### src/rtl/rv32_alu_arith_logic_core.sv
// -----------------------------------------------------------------------------
// rv32_alu_arith_logic_core
//
// Registered RV32 execute-stage ALU: ADD/SUB with signed overflow flags,
// signed set-less-than, and bitwise AND/OR. Shift codes are handled by the
// neighbouring shift unit and produce zero here, as does the reserved code.
// Operands are sampled on the clock edge where in_valid is high. The result
// and its flags are visible one cycle later. When in_valid is low the
// registered result holds and out_valid drops.
//
// Parameters
//   WIDTH      datapath width in bits (two's-complement operands)
//
// Ports
//   clk        in   1      rising-edge clock
//   rst        in   1      synchronous, active-high reset
//   in_valid   in   1      a/b/alu_ctrl valid this cycle
//   a          in   WIDTH  operand A (signed)
//   b          in   WIDTH  operand B (signed)
//   alu_ctrl   in   3      000 SUB, 001 ADD, 010 AND, 011 OR, 110 SLT,
//                          100/101 shift codes, 111 reserved (both give y=0)
//   out_valid  out  1      y and flags hold a fresh result
//   y          out  WIDTH  registered result
//   zero       out  1      registered (y == 0)
//   pos_ovf    out  1      registered positive signed overflow (ADD/SUB)
//   neg_ovf    out  1      registered negative signed overflow (ADD/SUB)
// -----------------------------------------------------------------------------
module rv32_alu_arith_logic_core #(
  parameter int WIDTH = 32
) (
  input  logic             clk,
  input  logic             rst,
  input  logic             in_valid,
  input  logic [WIDTH-1:0] a,
  input  logic [WIDTH-1:0] b,
  input  logic [2:0]       alu_ctrl,
  output logic             out_valid,
  output logic [WIDTH-1:0] y,
  output logic             zero,
  output logic             pos_ovf,
  output logic             neg_ovf
);

  localparam logic [2:0] CTRL_SUB = 3'b000;
  localparam logic [2:0] CTRL_ADD = 3'b001;
  localparam logic [2:0] CTRL_AND = 3'b010;
  localparam logic [2:0] CTRL_OR  = 3'b011;
  localparam logic [2:0] CTRL_SLT = 3'b110;

  // Overflow of the shared adder, given the sign of A, the sign of the
  // (possibly inverted) B actually fed to the adder, and the sign of the sum.
  // Because SUB feeds ~b, "a>=0, b<0, diff<0" becomes the same pattern as the
  // ADD positive-overflow case, so one rule covers both operations.
  // Returns {pos_ovf, neg_ovf}; both bits can never be set together.
  function automatic logic [1:0] addsub_ovf(input logic sign_a,
                                            input logic sign_b_eff,
                                            input logic sign_sum);
    logic pos;
    logic neg;
    pos = ~sign_a & ~sign_b_eff &  sign_sum;
    neg =  sign_a &  sign_b_eff & ~sign_sum;
    return {pos, neg};
  endfunction

  // True signed a < b. If the signs differ, the negative operand is smaller
  // and the wrapped difference must not be trusted (it may have overflowed).
  // With equal signs a-b cannot overflow, so the difference sign is exact.
  function automatic logic signed_lt(input logic sign_a,
                                     input logic sign_b,
                                     input logic sign_diff);
    logic lt;
    if (sign_a != sign_b) lt = sign_a;
    else                  lt = sign_diff;
    return lt;
  endfunction

  logic signed [WIDTH-1:0] a_s;
  logic signed [WIDTH-1:0] b_s;
  logic                    sub_sel_p0;
  logic        [WIDTH-1:0] b_opnd_p0;
  logic        [WIDTH-1:0] sum_p0;
  logic        [1:0]       ovf_p0;
  logic                    lt_p0;
  logic        [WIDTH-1:0] res_p0;
  logic                    pos_p0;
  logic                    neg_p0;

  logic             vld_p1_d,  vld_p1_q;
  logic [WIDTH-1:0] y_p1_d,    y_p1_q;
  logic             zero_p1_d, zero_p1_q;
  logic             pos_p1_d,  pos_p1_q;
  logic             neg_p1_d,  neg_p1_q;

  assign a_s = a;
  assign b_s = b;

  // ---- stage p0: combinational datapath on the incoming operands ----------
  always_comb begin
    // SLT reuses the adder in subtract mode for the same-sign comparison.
    sub_sel_p0 = (alu_ctrl == CTRL_SUB) || (alu_ctrl == CTRL_SLT);
    b_opnd_p0  = sub_sel_p0 ? ~b : b;
    sum_p0     = a + b_opnd_p0 + {{(WIDTH-1){1'b0}}, sub_sel_p0};

    ovf_p0 = addsub_ovf(a_s[WIDTH-1], b_opnd_p0[WIDTH-1], sum_p0[WIDTH-1]);
    lt_p0  = signed_lt(a_s[WIDTH-1], b_s[WIDTH-1], sum_p0[WIDTH-1]);

    res_p0 = '0;
    pos_p0 = 1'b0;
    neg_p0 = 1'b0;
    unique case (alu_ctrl)
      CTRL_SUB, CTRL_ADD: begin
        res_p0 = sum_p0;
        pos_p0 = ovf_p0[1];
        neg_p0 = ovf_p0[0];
      end
      CTRL_AND: res_p0 = a & b;
      CTRL_OR:  res_p0 = a | b;
      CTRL_SLT: res_p0 = {{(WIDTH-1){1'b0}}, lt_p0};
      default:  res_p0 = '0;
    endcase
  end

  // ---- stage p0 -> p1: capture on accepted op, otherwise hold -------------
  always_comb begin
    vld_p1_d  = in_valid;
    y_p1_d    = y_p1_q;
    zero_p1_d = zero_p1_q;
    pos_p1_d  = pos_p1_q;
    neg_p1_d  = neg_p1_q;
    if (in_valid) begin
      y_p1_d    = res_p0;
      // Zero is taken from the final muxed result, so reserved codes and a
      // false SLT both report zero=1.
      zero_p1_d = (res_p0 == '0);
      pos_p1_d  = pos_p0;
      neg_p1_d  = neg_p0;
    end
  end

  // Result registers are cleared too, so outputs are never X after reset.
  always_ff @(posedge clk) begin
    if (rst) begin
      vld_p1_q  <= 1'b0;
      y_p1_q    <= '0;
      zero_p1_q <= 1'b0;
      pos_p1_q  <= 1'b0;
      neg_p1_q  <= 1'b0;
    end else begin
      vld_p1_q  <= vld_p1_d;
      y_p1_q    <= y_p1_d;
      zero_p1_q <= zero_p1_d;
      pos_p1_q  <= pos_p1_d;
      neg_p1_q  <= neg_p1_d;
    end
  end

  // ---- stage p1: registered outputs ---------------------------------------
  assign out_valid = vld_p1_q;
  assign y         = y_p1_q;
  assign zero      = zero_p1_q;
  assign pos_ovf   = pos_p1_q;
  assign neg_ovf   = neg_p1_q;

endmodule

### config.mk
export PLATFORM = asap7
export DESIGN_NAME = rv32_alu_arith_logic_core
export DESIGN_NICKNAME = d
export VERILOG_FILES = /design/src/rtl/rv32_alu_arith_logic_core.sv
export SDC_FILE = /design/constraint.sdc
export NUM_CORES = 1
export LEC_CHECK = 0
export ABC_CLOCK_PERIOD_IN_PS = 1623
export BUFFER_PORTS_ARGS = -buffer_cell BUFx2_ASAP7_75t_R
export CAP_MARGIN = 30
export CORE_MARGIN = 3
export CORE_UTILIZATION = 45
export CORNER = TC
export CTS_BUF_LIST = BUFx8_ASAP7_75t_R
export DETAILED_ROUTE_END_ITERATION = 16
export PLACE_DENSITY = 0.63
export SLEW_MARGIN = 20
export SYNTH_ARGS = -nofsm -noshare
export SYNTH_HDL_FRONTEND = slang
export SYNTH_SLANG_ARGS = --single-unit
### constraint.sdc
# times in ps, capacitances in fF
create_clock -name clk -period 1623 [get_ports clk]
set_input_delay 324.6 -clock clk [delete_from_list [all_inputs] [get_ports clk]]
set_output_delay 324.6 -clock clk [all_outputs]
set_load 3 [all_outputs]
==> key figures, run 1 <==
Timing
  – Setup_tns: 0 ps
  – Shortest clock period the worst path allows after layout: 1050 ps
  – Max Fclk: 0.953 GHz
  – Setup repair after global routing missed its margin: false
  – Number of pins with negative max-slew slack in the final report: 0
  – Tightest slew margin relative to the limit: 24.3%
  – Slew @ Worst Pin: 242 ps
  – Clock skew: 0 ps
  – Number of hold violations in the final report: 0
  – Final number of setup-violating endpoints: 0
  – Period Utilization, post-route: 64.7%

Clock network
  – CTS tree: done
  – Post-cts sizing count: 0
  – Worst skew pair latency: 48 ps
  – Number of buffers created by CTS: 5
  – Max Root-Sink Buffers: 2
  – Sinks on Clock Net: 36
  – CTS root buf: BUFx8
  – Count of buffers added by post-CTS timing repair for setup: 0
  – Cts hold-fix bufs: 0
  – Maximum level of the CTS H-tree: 2
  – Clock-pin transition on the worst setup and hold timing paths: 15 ps

Final layout
  – Area delta synth->final: 6.18%
  – Sequential cell area in the final layout: 10.5 um2
  – Final Net Count: 1008
  – Commonest cells after routing, fill and taps aside: 105 x BUFx2, 89 x INVx1, 81 x AO21x1
  – Multi-input logic area: 79.5 um2
  – Ant. Diodes: 0
  – Ratio of cells with drive above 1 in the final layout: 43.8%
  – Leading cell type in the layout, fill and taps excluded: BUFx2
  – Finished Core Util: 49.1%
  – Filler cells: 1252

Synthesis
  – Yosys top cell area share: 10.5%
  – Synth warn: 1
  – Yosys cell types: 42
  – Ranking of synthesized cells by area: DFFHQNx1 10%, XNOR2x2 8.0%, AO21x1 7.1%
  – Async S/R FF share, synth: 0%
  – Synthesized instance count: 896
  – Mapped Nets: 967
  – Post-synthesis instance area: 100 um2
  – Leading area contributor after synthesis: DFFHQNx1
  – Sequential share of the synthesized area: 10.5%
  – Main synth FF type: DFFHQNx1
  – Average cell area after synthesis: 0.112 um2
  – Post-synthesis register bit count: 36

Critical path
  – Category of the worst setup path launch point: input port
  – Cells traversed along the worst timing path: BUFx2 > INVx2 > BUFx3 > NAND2x1 > BUFx3 > OAI21x1 > FAx1 > INVx1 > OR3x1 > OA31x2 > OA211x2 > AO211x2 > AO221x2 > XOR2x2 > AOI22x1 > AND5x1 > AND5x1 > AND4x1 > AND5x1 > OA21x2
  – Data arrival at the endpoint of the critical path: 1085 ps
  – Kind of critical path: input port to register
  – Startpoint of the most critical setup path: alu_ctrl[0]
  – Flop-to-flop setup slack: 1507 ps
  – Cell type of the slowest stage on the worst timing path: NAND2x1
  – Slowest cell delay on critical path: 106 ps
  – Cell mode on critical path: AND5x1
  – Largest fanout on the critical path: 46
  – Startpoint of the lowest-slack register-to-register path: y[8]
  – CP endpoint kind: register
  – Data required, critical path: 1658 ps

Drt
  – Count of antenna-violating nets left after detailed routing: 0
  – Avg WL per Cell: 2.47 um
  – Detailed Route WL: 2590 um
  – Total via count after detailed routing: 8428
  – Drt initial violations: 187
  – Drt pass-1 iters: 4
  – Routed vias/inst: 8.06
  – DRC viols: 0

Global routing
  – M3 track demand over resource in global routing: 11.4%
  – Grt M4 use: 2.12%
  – M2 layer usage reported by global route: 17.3%
  – Largest net degree at the start of global routing: 73
  – Wire length of the first global-routing pass: 3900 um
  – Global routing's busiest layer: M2
  – Total congestion overflow after global routing: 0
  – All-Layer GR Usage: 6.72%
  – Number of global-route vias before repair: 7298

Placement
  – Last weighted congestion value of the routability-driven placer: 0.572
  – Total half-perimeter wirelength after legalization and detailed placement: 2060 um
  – Number of buffers added on ports: 105

Floorplan
  – Die ar.: 437 um2
  – Core Area: 217 um2
  – Width of the chip: 20.9 um
  – FP Rows: 54
  – Die height: 20.9 um
  – I/O pin cnt: 106
  – Initial standard-cell utilization of the core: 46.2%

Hold path
  – Min-Delay Startpoint: y[1]
  – Hold WC Path Type: register to register

Flow run
  – Number of max-cap violations: 0

Pwr
  – IR drop worst, VDD: 0.683 mV
  – Ratio of total power to cell area: 1370 nW/um2
  – Pleak: 80.6 nW

Outcome
  – Outcome: completed
==> synthesized netlist by cell type (21+ instances only) <==
master,n
AND3x1,34
MAJx2,37
INVx1,90
AO221x1,25
OA211x2,45
AND4x1,30
AND2x2,54
DFFHQNx1,36
BUFx2,67
OA21x2,41
XNOR2x2,50
NOR2x1,37
NAND2x1,58
AO21x1,81
OR3x1,21
==> critical path, delay by kind of cell <==
| family | cells | cell delay (ps) |
|---|---|---|
| AOI/OAI and AO/OA | 7 | 206 |
| xor gates and xnor gates | 1 | 31 |
| adders and majority gates | 1 | 35 |
| buffers and inverters | 5 | 175 |
| and+or+nand+nor | 6 | 298 |
==> power by group <==
group	total, W	switching [W]	internal [W]
combinational	0.0000954	0.0000500	0.0000454
clock	0.0000208	0.00000961	0.0000112
sequential	0.0000293	0.000000641	0.0000287
==> path summary, 6_finish.rpt <==
check,endpoint,cells past startpoint
max,zero,20
min,y[1],1
max reg2reg,y[8],2
min reg2reg,y[1],1
==> registers in the layout, summed over array words and instances, names as in the netlist <==
register / count
neg_ovf: 1
zero: 1
pos_ovf: 1
y: 32
out_valid: 1
==> metal layers <==
metal / routed length [um] / share of wire (%)
M2: 1120 / 43
M3: 1050 / 41
M4: 297 / 11
M5: 121 / 4.7
M6: 0 / 0
M7: 0 / 0
==> logic make-up after synthesis <==
family | share of synthesized area (%)
AO/OA/AOI/OAI | 35.9
XOR/XNOR | 11.4
adder cells (fa/ha/maj) | 5.06
buffers and inverters | 10.1
flip-flops | 10.5
AND/OR/NAND/NOR | 27.1
==> through the flow <==
step / hold slack, ps / cells / cell area, um2 / total power, W / setup slack, ps
2_1_floorplan: 57.4 / 896 / 100 / 0.000113 / 615
3_3_place_gp: 60.3 / 1038 / 105 / 0.000125 / 531
3_5_place_dp: 60.0 / 1038 / 105 / 0.000125 / 526
4_1_cts: 61.5 / 1046 / 106 / 0.000146 / 581
5_1_grt: 64.6 / 1046 / 106 / 0.000151 / 550
6_report: 61.8 / 1046 / 106 / 0.000146 / 573
==> cell type report <==
| type | instances | area share [%] |
|---|---|---|
| Multi-Input combinational cell | 694 | 74.8 |
| Timing Repair Buffer | 110 | 7.62 |
| Tap cell | 108 | 2.96 |
| Clock buffer | 5 | 0.823 |
| Clock inverter | 3 | 0.206 |
| Sequential cell | 36 | 9.88 |
| Inverter | 90 | 3.72 |
(Power assumes the default switching activity.)
==> run 2: changes to the inputs <==
--- a/config.mk
+++ b/config.mk
@@ -5,7 +5,7 @@
 export SDC_FILE = /design/constraint.sdc
 export NUM_CORES = 1
 export LEC_CHECK = 0
-export ABC_CLOCK_PERIOD_IN_PS = 1623
+export ABC_CLOCK_PERIOD_IN_PS = 1040
 export BUFFER_PORTS_ARGS = -buffer_cell BUFx2_ASAP7_75t_R
 export CAP_MARGIN = 30
 export CORE_MARGIN = 3
==> constraint.sdc (replaced) <==
# times in ps, capacitances in fF
create_clock -name clk -period 1040 [get_ports clk]
set_input_delay 208 -clock clk [delete_from_list [all_inputs] [get_ports clk]]
set_output_delay 208 -clock clk [all_outputs]
set_load 3 [all_outputs]
==> key figures, run 2 (synthesized netlist as in run 1, its figures left out) <==
Outcome
  – Outcome: completed

Floorplan
  – Core Area: 217 um2
  – I/O pin cnt: 106
  – FP Rows: 54
  – Width of the chip: 20.9 um
  – Initial standard-cell utilization of the core: 46.2%
  – Die ar.: 437 um2
  – Die height: 20.9 um

Timing
  – Setup repair after global routing missed its margin: false
  – Final number of setup-violating endpoints: 0
  – Number of pins with negative max-slew slack in the final report: 0
  – Shortest clock period the worst path allows after layout: 905 ps
  – Setup_tns: 0 ps
  – Period Utilization, post-route: 87.0%
  – Clock skew: 0 ps
  – Max Fclk: 1.10 GHz
  – Number of hold violations in the final report: 0
  – Slew @ Worst Pin: 198 ps
  – Tightest slew margin relative to the limit: 38.0%

Global routing
  – Number of global-route vias before repair: 7177
  – Wire length of the first global-routing pass: 3870 um
  – Largest net degree at the start of global routing: 59
  – Total congestion overflow after global routing: 0
  – All-Layer GR Usage: 6.70%

Drt
  – Drt pass-1 iters: 4
  – Routed vias/inst: 8.07
  – Count of antenna-violating nets left after detailed routing: 0
  – Drt initial violations: 245
  – Detailed Route WL: 2580 um
  – Total via count after detailed routing: 8448
  – Avg WL per Cell: 2.47 um
  – DRC viols: 0

Final layout
  – Final Net Count: 1009
  – Area delta synth->final: 6.22%
  – Commonest cells after routing, fill and taps aside: 105 x BUFx2, 90 x INVx1, 81 x AO21x1
  – Ant. Diodes: 0
  – Leading cell type in the layout, fill and taps excluded: BUFx2
  – Ratio of cells with drive above 1 in the final layout: 43.8%
  – Flip-flop count of the largest register, all copies and words added: 32
  – Filler cells: 1312

Critical path
  – Endpoint of the lowest-slack register-to-register path: y[8]
  – Kind of critical path: input port to register
  – Cell type of the slowest stage on the worst timing path: BUFx3
  – Largest fanout on the critical path: 34
  – Worst path buffer plus inverter count: 4
  – Slowest cell delay on critical path: 64 ps
  – Data required, critical path: 1075 ps
  – Cell mode on critical path: AND5x1
  – Data arrival at the endpoint of the critical path: 940 ps
  – Startpoint of the most critical setup path: alu_ctrl[0]
  – Flop-to-flop setup slack: 927 ps
  – Category of the worst setup path launch point: input port
  – Kind of cell adding the most delay to the critical path: simple AND/OR/NAND/NOR gates
  – Startpoint of the lowest-slack register-to-register path: y[8]
  – CP endpoint kind: register
  – Worst Reg-to-Reg Cells: 2
  – Cells traversed along the worst timing path: BUFx2 > INVx2 > NAND2x1 > BUFx3 > OAI21x1 > FAx1 > INVx1 > OR3x1 > OA31x2 > OA211x2 > AO211x2 > AO221x2 > XOR2x2 > AOI22x1 > AND5x1 > AND5x1 > AND4x1 > AND5x1 > OA21x2

Clock network
  – CTS tree: done
  – Post-cts sizing count: 0
  – CTS root buf: BUFx8
  – Worst skew pair latency: 47 ps
  – Max Root-Sink Buffers: 2
  – Count of buffers added by post-CTS timing repair for setup: 0
  – Cts hold-fix bufs: 0
  – Clock-pin transition on the worst setup and hold timing paths: 14 ps
  – Maximum level of the CTS H-tree: 2
  – Sinks on Clock Net: 36
  – Number of buffers created by CTS: 5

Placement
  – Total half-perimeter wirelength after legalization and detailed placement: 2060 um
  – Last weighted congestion value of the routability-driven placer: 0.576
  – Number of buffers added on ports: 105

Hold path
  – Hold Path Cell Cnt: 1
  – Hold WC Path Type: register to register
  – Hold-critical path endpoint: y[15]
  – Min-Delay Startpoint: y[15]

Flow run
  – Number of max-cap violations: 0

Pwr
  – Pleak: 80.6 nW
  – IR drop worst, VDD: 1.01 mV
  – Post-layout power: 0.000226 W
  – Ratio of total power to cell area: 2130 nW/um2
==> run 2: cell count changes in the layout (fill, tap and decap cells not counted) <==
cell	change
BUFx3	+1
INVx1	+1
INVx4	-1
==> run 2: cell type report <==
type	count	area [um2]	area share, %
inverter	90	3.95	3.72
clock inverter	3	0.175	0.165
timing repair buffer	111	8.18	7.70
clock buffer	5	0.875	0.823
sequential	36	10.5	9.88
multi-input combinational	694	79.5	74.8
tap	108	3.15	2.96
==> run 2: worst max path at each step <==
stage | depth (start not counted) | slack [ps] | to
2_1_floorplan | 20 | 149 | zero
3_3_place_gp | 19 | 93 | zero
3_5_place_dp | 19 | 87 | zero
4_1_cts | 19 | 141 | zero
5_1_grt | 19 | 115 | zero
6_report | 19 | 135 | zero
==> run 2: where the power goes <==
group | leakage (nW) | switching [W] | internal (W)
Sequential | 8.12 | 0.00000100 | 0.0000448
Clock | 1.35 | 0.0000143 | 0.0000171
Combinational | 71.1 | 0.0000782 | 0.0000707
Total | 80.6 | 0.0000934 | 0.000133
==> run 2: routing by layer <==
| layer | track usage (%) | wire length [um] |
|---|---|---|
| M5 | 2.19 | 129 |
| M2 | 17.5 | 1140 |
| M6 | 0 | 0 |
| M3 | 11.2 | 1040 |
| M7 | 0 | 0 |
| M4 | 1.95 | 277 |
==> run 2: per-stage QoR <==
stage	setup WS, ps	hold slack [ps]	util, %	instances	instance area [um2]
after floorplan	149	57.4	-	896	100
after global placement	93.4	60.0	48.6	1039	105
after detailed placement	86.6	59.0	48.6	1039	105
after CTS	141	60.5	49.1	1047	106
after global routing	115	63.5	49.1	1047	106
final	135	60.4	49.1	1047	106
==> run 3: changes to the inputs <==
--- a/config.mk
+++ b/config.mk
@@ -5,6 +5,7 @@
 export SDC_FILE = /design/constraint.sdc
 export NUM_CORES = 1
 export LEC_CHECK = 0
+export ABC_AREA = 1
 export ABC_CLOCK_PERIOD_IN_PS = 1040
 export BUFFER_PORTS_ARGS = -buffer_cell BUFx2_ASAP7_75t_R
 export CAP_MARGIN = 30
==> key figures, run 3 <==
Critical path
  – Flop-to-flop setup slack: 920 ps
  – Endpoint of the lowest-slack register-to-register path: y[26]
  – Data required, critical path: 1080 ps
  – Startpoint of the lowest-slack register-to-register path: y[26]
  – Worst Reg-to-Reg Cells: 3
  – Data arrival at the endpoint of the critical path: 860 ps
  – Category of the worst setup path launch point: input port
  – Largest fanout on the critical path: 31
  – Kind of critical path: input port to register
  – Startpoint of the most critical setup path: alu_ctrl[0]
  – CP endpoint kind: register

Synthesis
  – Post-synthesis register bit count: 36
  – Synth warn: 1
  – Async S/R FF share, synth: 0%
  – Leading area contributor after synthesis: AOI21x1
  – Synthesized instance count: 930
  – Commonest cells post-synth: 146 x AOI21x1, 143 x INVx1, 117 x NAND2x1
  – Yosys top cell area share: 17.1%
  – Ranking of synthesized cells by area: AOI21x1 17%, OAI21x1 12%, DFFHQNx1 11%
  – Main synth FF type: DFFHQNx1
  – Mapped Nets: 1001
  – Sequential share of the synthesized area: 10.5%
  – Yosys cell types: 36
  – Most numerous cell in the Yosys netlist: AOI21x1
  – Post-synthesis instance area: 99.7 um2
  – Average cell area after synthesis: 0.107 um2

Timing
  – Tightest slew margin relative to the limit: 38.7%
  – Max Fclk: 1.22 GHz
  – Clock skew: 0 ps
  – Number of hold violations in the final report: 0
  – Final Hold Slack: 66.5 ps
  – Setup repair after global routing missed its margin: false
  – Shortest clock period the worst path allows after layout: 821 ps
  – Period Utilization, post-route: 78.9%
  – Slew @ Worst Pin: 196 ps
  – Setup_tns: 0 ps
  – Final number of setup-violating endpoints: 0
  – Number of pins with negative max-slew slack in the final report: 0

Floorplan
  – I/O pin cnt: 106
  – Initial standard-cell utilization of the core: 46.1%
  – Die height: 20.9 um
  – Core Area: 217 um2
  – Die ar.: 436 um2
  – Width of the chip: 20.9 um
  – FP Rows: 54

Final layout
  – Ant. Diodes: 0
  – Leading cell type in the layout, fill and taps excluded: AOI21x1
  – Commonest cells after routing, fill and taps aside: 146 x AOI21x1, 145 x INVx1, 117 x NAND2x1
  – Flip-flop count of the largest register, all copies and words added: 32
  – Total non-filler cell area in the finished layout: 109 um2
  – Finished Core Util: 50.3%
  – Ratio of cells with drive above 1 in the final layout: 29.1%
  – Area delta synth->final: 9.22%
  – Final Net Count: 1087

Drt
  – Drt initial violations: 145
  – Count of antenna-violating nets left after detailed routing: 0
  – M3 wirelength from detailed routing: 1030 um
  – Drt pass-1 iters: 4
  – Routed vias/inst: 6.88
  – Total via count after detailed routing: 7735
  – Detailed Route WL: 2410 um
  – Avg WL per Cell: 2.14 um
  – Sum of routed wire segments on M2: 1000 um
  – Sum of M4 wire segment lengths after detailed routing: 264 um
  – DRC viols: 0

Clock network
  – Post-cts sizing count: 0
  – Clock-pin transition on the worst setup and hold timing paths: 14 ps
  – Maximum level of the CTS H-tree: 2
  – Number of buffers created by CTS: 5
  – CTS root buf: BUFx8
  – Sinks on Clock Net: 36
  – Worst skew pair latency: 47 ps
  – Cts hold-fix bufs: 0
  – Max Root-Sink Buffers: 2
  – CTS tree: done
  – Count of buffers added by post-CTS timing repair for setup: 0

Outcome
  – Outcome: completed

Global routing
  – Number of global-route vias before repair: 7012
  – Total congestion overflow after global routing: 0
  – Wire length of the first global-routing pass: 3720 um
  – Largest net degree at the start of global routing: 44
  – All-Layer GR Usage: 6.57%

Hold path
  – Hold Path Cell Cnt: 2
  – Hold-critical path endpoint: y[13]
  – Hold WC Path Type: register to register
  – Min-Delay Startpoint: y[13]

Pwr
  – Combinational share of power: 65.8%
  – Pleak: 80.0 nW
  – Net switching power: 0.000111 W
  – Proportion of power drawn by the clock network: 14.5%
  – Internal cell power: 0.000121 W
  – Switching share of power: 47.9%
  – Register share of total power: 19.7%
  – IR drop worst, VDD: 0.997 mV
  – Ratio of total power to cell area: 2130 nW/um2

Flow run
  – Number of max-cap violations: 0

Placement
  – DP Area: 108 um2
  – Number of buffers added on ports: 105
  – Last weighted congestion value of the routability-driven placer: 0.588
  – Total half-perimeter wirelength after legalization and detailed placement: 2120 um
[run 3: through the flow]
stage | total power (W) | std cells | worst slack (ps)
floorplan | 0.000177 | 930 | 371
global placement | 0.000199 | 1115 | 175
detailed placement | 0.000200 | 1117 | 171
CTS | 0.000233 | 1125 | 220
global route | 0.000242 | 1125 | 185
finish | 0.000232 | 1125 | 219
[run 3: cells by family (layout without fill, tap and decap cells)]
kind of cell / after synthesis / after routing / share of synthesized area (%)
XOR/XNOR: 51 / 51 / 8.27
AND/OR/NAND/NOR: 321 / 321 / 31.6
adder cells (fa/ha/maj): 33 / 33 / 4.41
AO/OA/AOI/OAI: 310 / 310 / 35.2
flip-flops: 36 / 36 / 10.5
buffers and inverters: 179 / 266 / 9.98
[run 3: final cells by class]
type                    count  area, um2
flip-flops and latches     36       10.5
well taps                 108       3.15
repair buffers            111       8.35
multi-input cells         715       79.3
fillers                  1266        108
clock buffers               6       1.05
clock inverters             2     0.0875
inverters                 147       6.52
[run 3: power by group through the flow]
stage | logic (W) | registers, W | clock network [W]
floorplan | 0.000130 | 0.0000468 | 0
global placement | 0.000152 | 0.0000469 | 0
detailed placement | 0.000153 | 0.0000469 | 0
CTS | 0.000153 | 0.0000457 | 0.0000340
global route | 0.000161 | 0.0000458 | 0.0000352
finish | 0.000153 | 0.0000457 | 0.0000336
[run 3: worst max-delay path by stage]
stage | end | cells past startpoint
4_1_cts | zero | 21
5_1_grt | zero | 21
6_report | zero | 19
2_1_floorplan | zero | 24
3_5_place_dp | zero | 21
3_3_place_gp | zero | 19
[run 3: worst max-delay path: stages]
cell and delay [ps]:
BUFx2 59, AOI21x1 98, NAND2x2 79, BUFx6f 50, XOR2x1 39, XOR2x2 47
NOR2x1 24, NAND2x1 35, NOR2x2 24, NAND2x2 16, INVx1 11, NAND2x1 18
AOI21x1 17, NOR2x1 17, AOI21x1 16, NAND3x1 29, NOR3x1 17, NAND2x1 19
AOI21x1 10
[run 3: layer usage]
layer | share of wire [%] | track usage [%] | up-vias
M7 | 0 | 0 | -
M3 | 43 | 11.7 | 338
M5 | 4.8 | 2.13 | 0
M2 | 42 | 16.1 | 4185
M6 | 0 | 0 | 0
M4 | 11 | 2.07 | 54
M1 | - | - | 3158
